`src/rtl/vga_fb_scanout.sv`:
```
// Framebuffer scan-out engine: 640x480@60 raster timing, one BRAM read per visible pixel,
// hs/vs delayed to stay aligned with the registered rgb after the BRAM read latency.
module vga_fb_scanout #(
  parameter int unsigned H_VIS  = 640,
  parameter int unsigned H_FP   = 16,
  parameter int unsigned H_SYNC = 96,
  parameter int unsigned H_BP   = 48,
  parameter int unsigned V_VIS  = 480,
  parameter int unsigned V_FP   = 10,
  parameter int unsigned V_SYNC = 2,
  parameter int unsigned V_BP   = 33,
  parameter int unsigned RD_LAT = 1
) (
  input  logic        clk,
  input  logic        rst,
  input  logic [18:0] fb_base,
  output logic [18:0] mem_addr,
  output logic        mem_rd,
  input  logic [15:0] mem_data,
  output logic        hs,
  output logic        vs,
  output logic [11:0] rgb,
  output logic        vblank,
  output logic        frame_start
);

  localparam int unsigned H_TOT = H_VIS + H_FP + H_SYNC + H_BP;
  localparam int unsigned V_TOT = V_VIS + V_FP + V_SYNC + V_BP;
  localparam int unsigned HW    = $clog2(H_TOT);
  localparam int unsigned VW    = $clog2(V_TOT);
  localparam int unsigned VD    = RD_LAT + 1;
  localparam int unsigned SD    = RD_LAT + 2;

  localparam logic [HW-1:0] H_VIS_C  = HW'(H_VIS);
  localparam logic [HW-1:0] H_LAST   = HW'(H_TOT - 1);
  localparam logic [HW-1:0] HS_BEG   = HW'(H_VIS + H_FP);
  localparam logic [HW-1:0] HS_END   = HW'(H_VIS + H_FP + H_SYNC - 1);
  localparam logic [VW-1:0] V_VIS_C  = VW'(V_VIS);
  localparam logic [VW-1:0] V_LAST   = VW'(V_TOT - 1);
  localparam logic [VW-1:0] VS_BEG   = VW'(V_VIS + V_FP);
  localparam logic [VW-1:0] VS_END   = VW'(V_VIS + V_FP + V_SYNC - 1);

  logic [HW-1:0] h_cnt_q, h_cnt_d;
  logic [VW-1:0] v_cnt_q, v_cnt_d;
  logic [18:0]   addr_cnt_q, addr_cnt_d;
  logic [18:0]   mem_addr_q, mem_addr_d;
  logic          mem_rd_q, mem_rd_d;
  logic [VD-1:0] vis_pipe_q, vis_pipe_d;
  logic [SD-1:0] hs_pipe_q, hs_pipe_d;
  logic [SD-1:0] vs_pipe_q, vs_pipe_d;
  logic [11:0]   rgb_q, rgb_d;
  logic          vblank_q, vblank_d;
  logic          frame_start_q, frame_start_d;

  logic          visible;
  logic          h_wrap;
  logic          frame_wrap;
  logic          unused_data;

  assign unused_data = ^mem_data[15:12];

  always_comb begin
    visible    = (h_cnt_q < H_VIS_C) && (v_cnt_q < V_VIS_C);
    h_wrap     = (h_cnt_q == H_LAST);
    frame_wrap = h_wrap && (v_cnt_q == V_LAST);

    h_cnt_d = h_wrap ? '0 : h_cnt_q + HW'(1);
    v_cnt_d = v_cnt_q;
    if (h_wrap) begin
      v_cnt_d = (v_cnt_q == V_LAST) ? '0 : v_cnt_q + VW'(1);
    end

    // addr_cnt carries base + v*H_VIS + h; the frame wrap is never visible, so the two cases are exclusive
    addr_cnt_d = addr_cnt_q;
    if (frame_wrap) begin
      addr_cnt_d = fb_base;
    end else if (visible) begin
      addr_cnt_d = addr_cnt_q + 19'd1;
    end

    mem_addr_d = visible ? addr_cnt_q : mem_addr_q;
    mem_rd_d   = visible;

    vis_pipe_d = {vis_pipe_q[VD-2:0], visible};
    hs_pipe_d  = {hs_pipe_q[SD-2:0], ~((h_cnt_q >= HS_BEG) && (h_cnt_q <= HS_END))};
    vs_pipe_d  = {vs_pipe_q[SD-2:0], ~((v_cnt_q >= VS_BEG) && (v_cnt_q <= VS_END))};

    rgb_d = vis_pipe_q[VD-1] ? mem_data[11:0] : '0;

    vblank_d      = (v_cnt_q >= V_VIS_C);
    frame_start_d = frame_wrap;
  end

  always_ff @(posedge clk or posedge rst) begin
    if (rst) begin
      h_cnt_q       <= '0;
      v_cnt_q       <= '0;
      addr_cnt_q    <= '0;
      mem_addr_q    <= '0;
      mem_rd_q      <= 1'b0;
      vis_pipe_q    <= '0;
      hs_pipe_q     <= '1;
      vs_pipe_q     <= '1;
      rgb_q         <= '0;
      vblank_q      <= 1'b0;
      frame_start_q <= 1'b0;
    end else begin
      h_cnt_q       <= h_cnt_d;
      v_cnt_q       <= v_cnt_d;
      addr_cnt_q    <= addr_cnt_d;
      mem_addr_q    <= mem_addr_d;
      mem_rd_q      <= mem_rd_d;
      vis_pipe_q    <= vis_pipe_d;
      hs_pipe_q     <= hs_pipe_d;
      vs_pipe_q     <= vs_pipe_d;
      rgb_q         <= rgb_d;
      vblank_q      <= vblank_d;
      frame_start_q <= frame_start_d;
    end
  end

  assign mem_addr    = mem_addr_q;
  assign mem_rd      = mem_rd_q;
  assign hs          = hs_pipe_q[SD-1];
  assign vs          = vs_pipe_q[SD-1];
  assign rgb         = rgb_q;
  assign vblank      = vblank_q;
  assign frame_start = frame_start_q;

endmodule

```
`config.mk`:
```
export PLATFORM = asap7
export DESIGN_NAME = vga_fb_scanout
export DESIGN_NICKNAME = d
export VERILOG_FILES = /design/src/rtl/vga_fb_scanout.sv
export SDC_FILE = /design/constraint.sdc
export NUM_CORES = 1
export LEC_CHECK = 0
export ABC_AREA = 1
export BUFFER_PORTS_ARGS = -buffer_cell BUFx2_ASAP7_75t_R
export CAP_MARGIN = 20
export CORE_MARGIN = 0.5
export CORE_UTILIZATION = 53
export CORNER = TC
export CTS_BUF_LIST = BUFx2_ASAP7_75t_R
export DETAILED_ROUTE_END_ITERATION = 10
export GPL_TIMING_DRIVEN = 0
export PLACE_DENSITY = 0.76
export SYNTH_ARGS = -nofsm -noshare
export SYNTH_HDL_FRONTEND = slang
export SYNTH_SLANG_ARGS = --single-unit
```
`constraint.sdc`:
```
# times in ps, capacitances in fF
create_clock -name clk -period 522 [get_ports clk]
set_input_delay 104.4 -clock clk [delete_from_list [all_inputs] [get_ports clk]]
set_output_delay 104.4 -clock clk [all_outputs]
set_load 3 [all_outputs]
```
### Yosys cells after proc, flatten, opt, wreduce, memory -nomap -nowiden

Cells that the tools add are included.

* flip-flop bits (word level): 81
* input bits: 37
* logic and storage cells: 35

* $add $sub $neg: 3
* order comparisons: 7
* equality and inequality tests: 2
* multiplexer cells: 5
* bitwise gates (word level): 2
* reductions and logical operators: 5

Operators with widths (count)
* 2-to-1 mux 19 bit: 2
* adder 10 x 1 -> 10 bit, second input constant: 2
* equality test 10 bit, second input constant: 2
* >= comparator 10 x 9 -> 1 bit, second input constant: 2
* 2-to-1 mux 10 bit: 2
* adder 19 x 1 -> 19 bit, second input constant: 1
* 2-to-1 mux 12 bit: 1
* >= comparator 10 bit, second input constant: 1
* less-or-equal comparator 10 bit, second input constant: 1
* less-or-equal comparator 10 x 9 -> 1 bit, second input constant: 1
* less-than comparator 10 bit, second input constant: 1
* less-than comparator 10 x 9 -> 1 bit, second input constant: 1
* logical AND 1 bit: 4
* NOT 1 bit: 2
* nonzero test 2 bit: 1

### Depth between registers and ports, before layout

Gate-level depths: netlist of run 1.

* word-level depth: 4
* mapped depth: 8
* depth with buffers taken out: 8

### Worst setup path after synthesis of run 1

Ideal clock, no wire load.

* path type: register to register
* start point: register v_cnt_q[1]
* end point: register addr_cnt_q[4]
* library setup time: 22.9 ps
* arrival: 241.3 ps
* path slack: 257.8 ps
* stages on the path, launching flop included: 8
* path buffers: 1
* period minus slack after synthesis: 264.2 ps
* path through: DFFASRHQNx1 AND2x2 NAND3x1 NOR2x2 NAND2x2 BUFx6f NOR2x1 OAI21x1

* longest elaborated chain between the ends: 3

Ends and longest elaborated chain
* start, declared: RTL line 44 `logic [VW-1:0] v_cnt_q, v_cnt_d;`
* start signal, assigned: RTL line 109 `v_cnt_q <= v_cnt_d;`
* less-than comparator 10 x 9 -> 1 bit / equality test 10 bit (equally long branches): RTL line 63, 65
* logical AND 1 bit (on tied branches): RTL line 63, 65
* nonzero test 2 bit (no line) / 2-to-1 mux 19 bit (equally long branches)
* end signal, assigned: RTL line 110 `addr_cnt_q <= addr_cnt_d;`
* end, declared: RTL line 45 `logic [18:0] addr_cnt_q, addr_cnt_d;`

Parallel ways exist; a longest one is shown, timed or not.
A chain may end at the register's enable or synchronous reset.

### Worst setup path after layout of run 1

Same ends and word-level chain as after synthesis.

==> results of run 1 <==
[power groups by stage]
stage	clock network, mW	registers [mW]	logic [mW]
6_report	0.0867	0.224	0.205
5_1_grt	0.0933	0.227	0.216
4_1_cts	0.0880	0.225	0.206
3_5_place_dp	0	0.230	0.205
3_3_place_gp	0	0.231	0.200
2_1_floorplan	0	0.227	0.168
[worst max-delay path, stage by stage, from the launching register on]
cell,delay (ps)
DFFASRHQNx1,85
AND2x2,35
NAND3x1,21
NOR2x2,24
NAND2x2,40
BUFx6f,36
NOR2x1,15
OAI21x1,14
[Yosys cell counts (2+ instances only)]
master and count:
AND2x2 18, AND3x1 13, AO21x1 22, AOI21x1 22, AOI22x1 3, BUFx2 5, BUFx4f 2, BUFx6f 3
DFFASRHQNx1 80, INVx1 89, INVx2 2, NAND2x1 39, NAND2x2 5, NAND3x1 17, NOR2x1 70, NOR2x2 5
OA21x2 7, OAI21x1 18, OR2x2 3, XOR2x2 14
[flip-flops by register name (all words and copies together), names as in the netlist, 2 cells and up]
| signal | flops |
|---|---|
| rgb | 12 |
| vs_pipe_q | 3 |
| addr_cnt_q | 19 |
| h_cnt_q | 10 |
| v_cnt_q | 10 |
| vis_pipe_q | 2 |
| hs_pipe_q | 3 |
| mem_addr | 19 |
[layout make-up]
| class | count | area [um^2] |
|---|---|---|
| Tie cell | 80 | 3.50 |
| Inverter | 93 | 4.20 |
| Fill cell | 624 | 41.2 |
| Tap cell | 80 | 2.33 |
| Sequential cell | 80 | 30.3 |
| Clock inverter | 6 | 0.423 |
| Buffer | 11 | 1.12 |
| Multi-Input combinational cell | 262 | 27.6 |
| Timing Repair Buffer | 70 | 5.72 |
| Clock buffer | 10 | 0.729 |
[through the flow]
step,utilization (%),power (mW),hold WS (ps)
2_1_floorplan,-,0.395,46.6
3_3_place_gp,63.2,0.431,46.9
3_5_place_dp,63.8,0.435,46.9
4_1_cts,64.8,0.518,42.3
5_1_grt,64.8,0.536,38.7
6_report,64.8,0.516,44.1
[routing by layer]
layer | GRT usage (%) | vias up | wire, um | share of wire (%)
M4 | 1.85 | 34 | 91 | 8.8
M3 | 18.1 | 192 | 499 | 48
M6 | 0 | 0 | 3 | 0.29
M1 | - | 1593 | - | -
M5 | 2.99 | 2 | 27 | 2.6
M7 | 0 | - | 0 | 0
M2 | 23.1 | 2244 | 412 | 40
[kinds of logic after synthesis]
logic type / after synthesis / synth area share, %
buffers and inverters: 104 / 8.36
AOI/OAI and AO/OA: 72 / 12.2
and+or+nand+nor: 175 / 27.6
DFF: 80 / 47.9
xor gates and xnor gates: 15 / 3.80
other: 1 / 0.0691
[worst max-delay path by stage]
stage	endpoint	depth (start not counted)	slack (ps)
6_report	addr_cnt_q[4]$_DFFE_PP0P_	7	232
5_1_grt	addr_cnt_q[4]$_DFFE_PP0P_	7	220
3_5_place_dp	addr_cnt_q[4]$_DFFE_PP0P_	7	239
4_1_cts	addr_cnt_q[4]$_DFFE_PP0P_	7	231
3_3_place_gp	vs_pipe_q[0]$_DFF_PP1_	2	15
2_1_floorplan	hs_pipe_q[0]$_DFF_PP1_	1	103
==> flow_summary.ini, run 1 <==
[cells_and_area]
finalInstanceArea_um2 = 76.0
final_cell_mix = INVx1 (88), BUFx2 (83), DFFASRHQNx1 (80), TIEHIx1 (80), NOR2x1 (70)
final_common_cell = INVx1
fin_nets = 644
drive_gt1_share_pct = 25.5
area_growth_pct = 20.0
instances_no_fill = 692
antennaDiodeCount = 0

[yosys]
synth.distinct_cells = 30
ys_seq_area_share_pct = 47.9
ys_ff_latch = 80
yosys_warnings = 1
synth.area.top_cells = DFFASRHQNx1 (48%), NOR2x1 (9.7%), INVx1 (6.2%), NAND2x1 (5.4%), NAND3x1 (4.3%)
synth_area_per_cell_um2 = 0.142
synth_top_area_share_pct = 47.9
synth_cells = 447
synthArstFlopShare_pct = 100
synthesis.area_um2 = 63.3
synth_top_cell_by_area = DFFASRHQNx1
synth-main-ff-cell = DFFASRHQNx1

[placement]
placed_cell_area_um2 = 74.8
dp_hpwl_um = 804
pre_cts_slack_ps = 239
portBuffers = 68
gp_congestion = 0.538
dp_cells = 676

[sta]
rsz0062_at_grt = false
fmax_mhz = 3440
maxSlewViolCount = 0
min_period_ps = 290
tightest_slew_ps = 68.6
max-slew-margin-rel_pct = 78.6
finalHoldViolations = 0
timing.final.ws_setup_ps = 232
setup_viol = 0
timing.final.crit_share_pct = 55.6
finalSetupTns_ps = 0
skew_ps = 7.00

[floorplan]
die_w_um = 11.9
die_h_um = 11.9
core_um2 = 117
start_util_pct = 54.0
boundaryPins = 73
row_count = 40
die-area_um2 = 142

[critical_path]
crit_fanout = 10
r2r-end = addr_cnt_q[4]$_DFFE_PP0P_
r2r_start = v_cnt_q[1]$_DFFE_PP0P_
path_class = flop to flop
reg2reg_slack_ps = 232
end_kind = flop
startpoint = v_cnt_q[1]$_DFFE_PP0P_
required_ps = 569
cp-start-kind = flop
cp.arrival_ps = 338
reg2reg_depth = 7

[power_and_ir_drop]
power_switching_uw = 211
power_frac_comb_pct = 39.7
p_leak_nw = 54.0
vdd_drop_max_mv = 4.68
p_int_uw = 305
p_clk_share_pct = 16.8
seq_power_share_pct = 43.5
p_per_area_nw_per_um2 = 6790
p_sw_share_pct = 40.9

[route]
vias_per_cell = 5.87
vias = 4065
wl_um = 1030
antenna_left = 0
drc = 0
post_drt_wl_per_cell_um = 1.49
firstDrtPassIters = 3
drtIter0Drc = 59

[clock_network]
path_clk_slew_ps = 39
holdBufCountCts = 0
cts_tree = built
cts_resized = 0
cts_setup_buffers = 0
cts-root-buf = BUFx2
cts.sinks = 80
clockBufferDepth = 2
h-tree-depth = 3
clk_latency_ps = 67
cts_made_buffers = 9

[grt]
grt_pass1_vias = 3670
grt_max_degree = 40
grt_usage_pct = 9.31
grt_pass1_wl_um = 1660
grt-ovfl-total = 0

[run]
maxCapViolCount = 0

[run_status]
status = finished clean

[min_path]
min_path_type = input port to async pin
(Power assumes the default switching activity.)
==> inputs of run 2 (changes only) <==
- clock period: 522 -> 280 ps (I/O delays scaled with it)
==> flow_summary.ini, run 2 (synthesis gave the netlist of run 1 again) <==
[clock_network]
h-tree-depth = 3
cts_made_buffers = 9
cts-root-buf = BUFx2
clockBufferDepth = 2
clk_latency_ps = 67
path_clk_slew_ps = 40
cts.sinks = 80
cts_tree = built

[grt]
grt-ovfl-total = 0
grt_max_degree = 43
grt_usage_pct = 10.4
grt_pass1_wl_um = 1840
grt_pass1_vias = 4010

[critical_path]
crit_fanout = 7
worstPathCellList = NOR2x1 -> NAND2x1 -> NOR2x2 -> NAND2x2 -> AND2x2 -> AOI22x1 -> NAND2x1
end_kind = flop
critPathBufInv = 0
cp-start-kind = flop
cpMostUsedCell = NAND2x1
slowest_stage = DFFASRHQNx1
required_ps = 329
path_class = flop to flop
crit_family = simple AND/OR/NAND/NOR gates
max_stage_delay_ps = 82
cp.arrival_ps = 323

[power_and_ir_drop]
vdd_drop_max_mv = 7.80
seq_power_share_pct = 42.5
p_sw_share_pct = 40.8
p_clk_share_pct = 16.4
p_per_area_nw_per_um2 = 12200
p_int_uw = 582
power_switching_uw = 401
power_frac_comb_pct = 41.1
p_leak_nw = 62.3
total_power_uw = 984

[route]
drc = 0
wl_um = 1150
wl_m2_um = 414
dr_wl_m3_um = 616
m4WireLength_um = 92
post_drt_wl_per_cell_um = 1.52
vias = 4339
antenna_left = 0
drtIter0Drc = 81
vias_per_cell = 5.78
firstDrtPassIters = 2

[sta]
tightest_slew_ps = 144
maxSlewViolCount = 0
timing.final.ws_setup_ps = 5.77
skew_ps = 6.72
timing.final.crit_share_pct = 97.9
setup_viol = 0
min_period_ps = 274
finalSetupTns_ps = 0
finalHoldViolations = 0
fmax_mhz = 3650
max-slew-margin-rel_pct = 55.1

[floorplan]
die_w_um = 11.9
start_util_pct = 54.0
row_count = 40
die_h_um = 11.9
boundaryPins = 73
core_um2 = 117
die-area_um2 = 142

[cells_and_area]
finalInstanceArea_um2 = 80.7
fillers = 626
area_growth_pct = 27.5
drive_gt1_share_pct = 32.5
fin_nets = 703
antennaDiodeCount = 0
final_cell_mix = BUFx2 (106), INVx1 (86), DFFASRHQNx1 (80), TIEHIx1 (80), NOR2x1 (70)
final_common_cell = BUFx2
fin_util_pct = 68.9

[placement]
placed_cell_area_um2 = 74.5
pre_cts_slack_ps = -6.15
portBuffers = 68
gp_congestion = 0.525
dp_hpwl_um = 815

[run_status]
status = finished clean

[run]
maxCapViolCount = 0

[min_path]
min_path_type = input port to async pin
## run 2: area by class of cell
class                           instances  area, um^2  area share (%)
Tie cell                               80        3.50            4.34
Timing Repair Buffer                  129        10.4            12.8
Multi-Input combinational cell        262        27.6            34.2
Clock inverter                          6       0.437           0.542
Inverter                               93        4.23            5.24
Sequential cell                        80        30.3            37.6
Clock buffer                           10       0.729           0.903
Buffer                                 11        1.17            1.45
Tap cell                               80        2.33            2.89
## run 2: per-layer routing
metal	vias up	share of wire (%)	global-route usage (%)
M1	1711	-	-
M2	2377	36	24.0
M3	212	54	21.7
M4	39	8.0	2.81
M5	0	1.8	2.33
M6	0	0	0
M7	-	0	0
## run 2: worst paths after layout
check | from | endpoint | slack [ps] | cells past startpoint
max reg2reg | addr_cnt_q[4]$_DFFE_PP0P_ | addr_cnt_q[10]$_DFFE_PP0P_ | 6 | 7
max | addr_cnt_q[4]$_DFFE_PP0P_ | addr_cnt_q[10]$_DFFE_PP0P_ | 6 | 7
min in group clk | fb_base[6] | addr_cnt_q[6]$_DFFE_PP0P_ | 5 | 3
min reg2reg | vs_pipe_q[0]$_DFF_PP1_ | vs_pipe_q[1]$_DFF_PP1_ | 39 | 1
min | rst | mem_addr[13]$_DFFE_PP0P_ | 4 | 2
max in group asynchronous | rst | vs_pipe_q[0]$_DFF_PP1_ | 154 | 3
## run 2: repair_timing
| item | 4_1_cts | 5_1_grt |
|---|---|---|
| gates cloned | 0 | 1 |
| hold buffers | 17 | 7 |
| gates resized for setup | 1 | 5 |
| setup buffers | 15 | 20 |
| pin swaps | 1 | 5 |
| endpoints found under the hold margin | 17 | 7 |
| endpoints found under the setup margin | 17 | 30 |
## run 2: power by group through the flow
stage / logic (mW) / registers (mW) / clock network [mW]
global placement: 0.373 / 0.429 / 0
CTS: 0.387 / 0.419 / 0.164
finish: 0.404 / 0.418 / 0.162
floorplan: 0.313 / 0.423 / 0
global route: 0.426 / 0.422 / 0.175
detailed placement: 0.381 / 0.430 / 0
## run 2: metrics by stage
step	std cells	hold slack, ps
finish	751	4.20
CTS	723	0.643
global route	751	0.0504
detailed placement	675	47.7
global placement	674	46.7
floorplan	526	46.6
==> inputs of run 3 (changes only) <==
- REMOVE_ABC_BUFFERS: unset -> 1
==> flow_summary.ini, run 3 (synthesis gave the netlist of run 1 again) <==
[sta]
finalHoldViolations = 0
fmax_mhz = 3610
timing.final.crit_share_pct = 99.1
maxSlewViolCount = 0
max-slew-margin-rel_pct = 60.4
holdWs_ps = 8.36
min_period_ps = 277
tightest_slew_ps = 127
rsz0062_at_grt = true
skew_ps = 7.36
setup_viol = 0

[cells_and_area]
fin_nets = 700
ff_latch_area_um2 = 30.3
drive_gt1_share_pct = 32.0
antennaDiodeCount = 0
multiInputGateArea_um2 = 27.9
finalInstanceArea_um2 = 81.5
fillers = 592
final_common_cell = BUFx2
final_cell_mix = BUFx2 (106), INVx1 (86), DFFASRHQNx1 (80), TIEHIx1 (80), NOR2x1 (70)
fin_util_pct = 69.6
area_growth_pct = 28.8

[placement]
dp_hpwl_um = 723
placed_cell_area_um2 = 73.6
gp_congestion = 0.526
portBuffers = 68

[critical_path]
end_kind = flop
cp-start-kind = flop
required_ps = 332
reg2reg_slack_ps = 3
cp.arrival_ps = 330
path_class = flop to flop
crit_fanout = 7

[floorplan]
start_util_pct = 54.0
die_h_um = 11.9
row_count = 40
die_w_um = 11.9
core_um2 = 117
die-area_um2 = 142
boundaryPins = 73

[grt]
grt_usage_pct = 9.74
grt_use_m3_pct = 20.2
grt-ovfl-total = 0
grt_pass1_vias = 3947
grt_util_m4_pct = 2.26
grt_max_degree = 33
grt_pass1_wl_um = 1730
top_usage_layer = M2
m2_usage_pct = 22.0

[route]
drtIter0Drc = 65
vias = 4282
dr_wl_m3_um = 545
vias_per_cell = 5.72
wl_um = 1080
firstDrtPassIters = 4
antenna_left = 0
drc = 0
wl_m2_um = 399
m4WireLength_um = 102
post_drt_wl_per_cell_um = 1.44

[clock_network]
path_clk_slew_ps = 47
cts_made_buffers = 9
cts-root-buf = BUFx2
cts_tree = built
cts.sinks = 80
clockBufferDepth = 2
clk_latency_ps = 71
h-tree-depth = 3

[power_and_ir_drop]
p_leak_nw = 63.0
vdd_drop_max_mv = 9.16
p_per_area_nw_per_um2 = 12200

[run_status]
status = finished clean

[min_path]
min_path_type = input port to flop

[run]
maxCapViolCount = 0
[run 3: critical path, stage by stage (launching register included)]
cell and delay, ps:
DFFASRHQNx1 82, NOR2x1 33, NAND2x2 28, NOR2x2 28, NAND2x2 31, OR2x2 28
AOI21x1 11, NOR2x1 16
[run 3: metal layers]
layer,up-vias,share of wire (%)
M4,44,9.5
M1,1708,-
M7,-,0
M6,0,0
M5,0,2.9
M2,2323,37
M3,207,51
[run 3: stage by stage]
stage	TNS (ps)	setup WS, ps	instances	power [mW]
finish	0	2.64	748	0.996
global route	-22.7	-3.68	748	1.03
CTS	-72.4	-8.99	729	0.998
detailed placement	-1553	-75.9	665	0.806
global placement	-7224	-184	663	0.800
floorplan	-870	-90.3	515	0.734
[run 3: final cells by class]
type,instances,share of cell area [%]
inverter,93,5.19
timing repair buffer,135,14.0
clock inverter,7,1.45
tap,80,2.86
multi-input combinational,264,34.2
clock buffer,9,0.805
tie,80,4.29
sequential,80,37.2
[run 3: final timing paths]
kind                                            from                         end  cells after the start
setup / recovery           addr_cnt_q[1]$_DFFE_PP0P_  addr_cnt_q[16]$_DFFE_PP0P_                      7
hold / removal                           mem_data[8]            rgb[8]$_DFF_PP0_                      4
setup reg to reg           addr_cnt_q[1]$_DFFE_PP0P_  addr_cnt_q[16]$_DFFE_PP0P_                      7
hold reg to reg               hs_pipe_q[0]$_DFF_PP1_      hs_pipe_q[1]$_DFF_PP1_                      1
max in group asynchronous                        rst      vs_pipe_q[2]$_DFF_PP1_                      4
min in group asynchronous                        rst        h_cnt_q[4]$_DFF_PP0_                      3
[run 3: repair_timing]
action,CTS,global route
pin swaps,4,10
setup buffers,18,16
endpoints found under the setup margin,41,19
hold buffers,28,1
hold endpoints to repair,43,1
cloned,2,2
resized for setup,3,5
[run 3: power breakdown]
group,switching (mW),internal [mW]
Combinational,0.219,0.165
Clock,0.140,0.0501
Sequential,0.0587,0.364
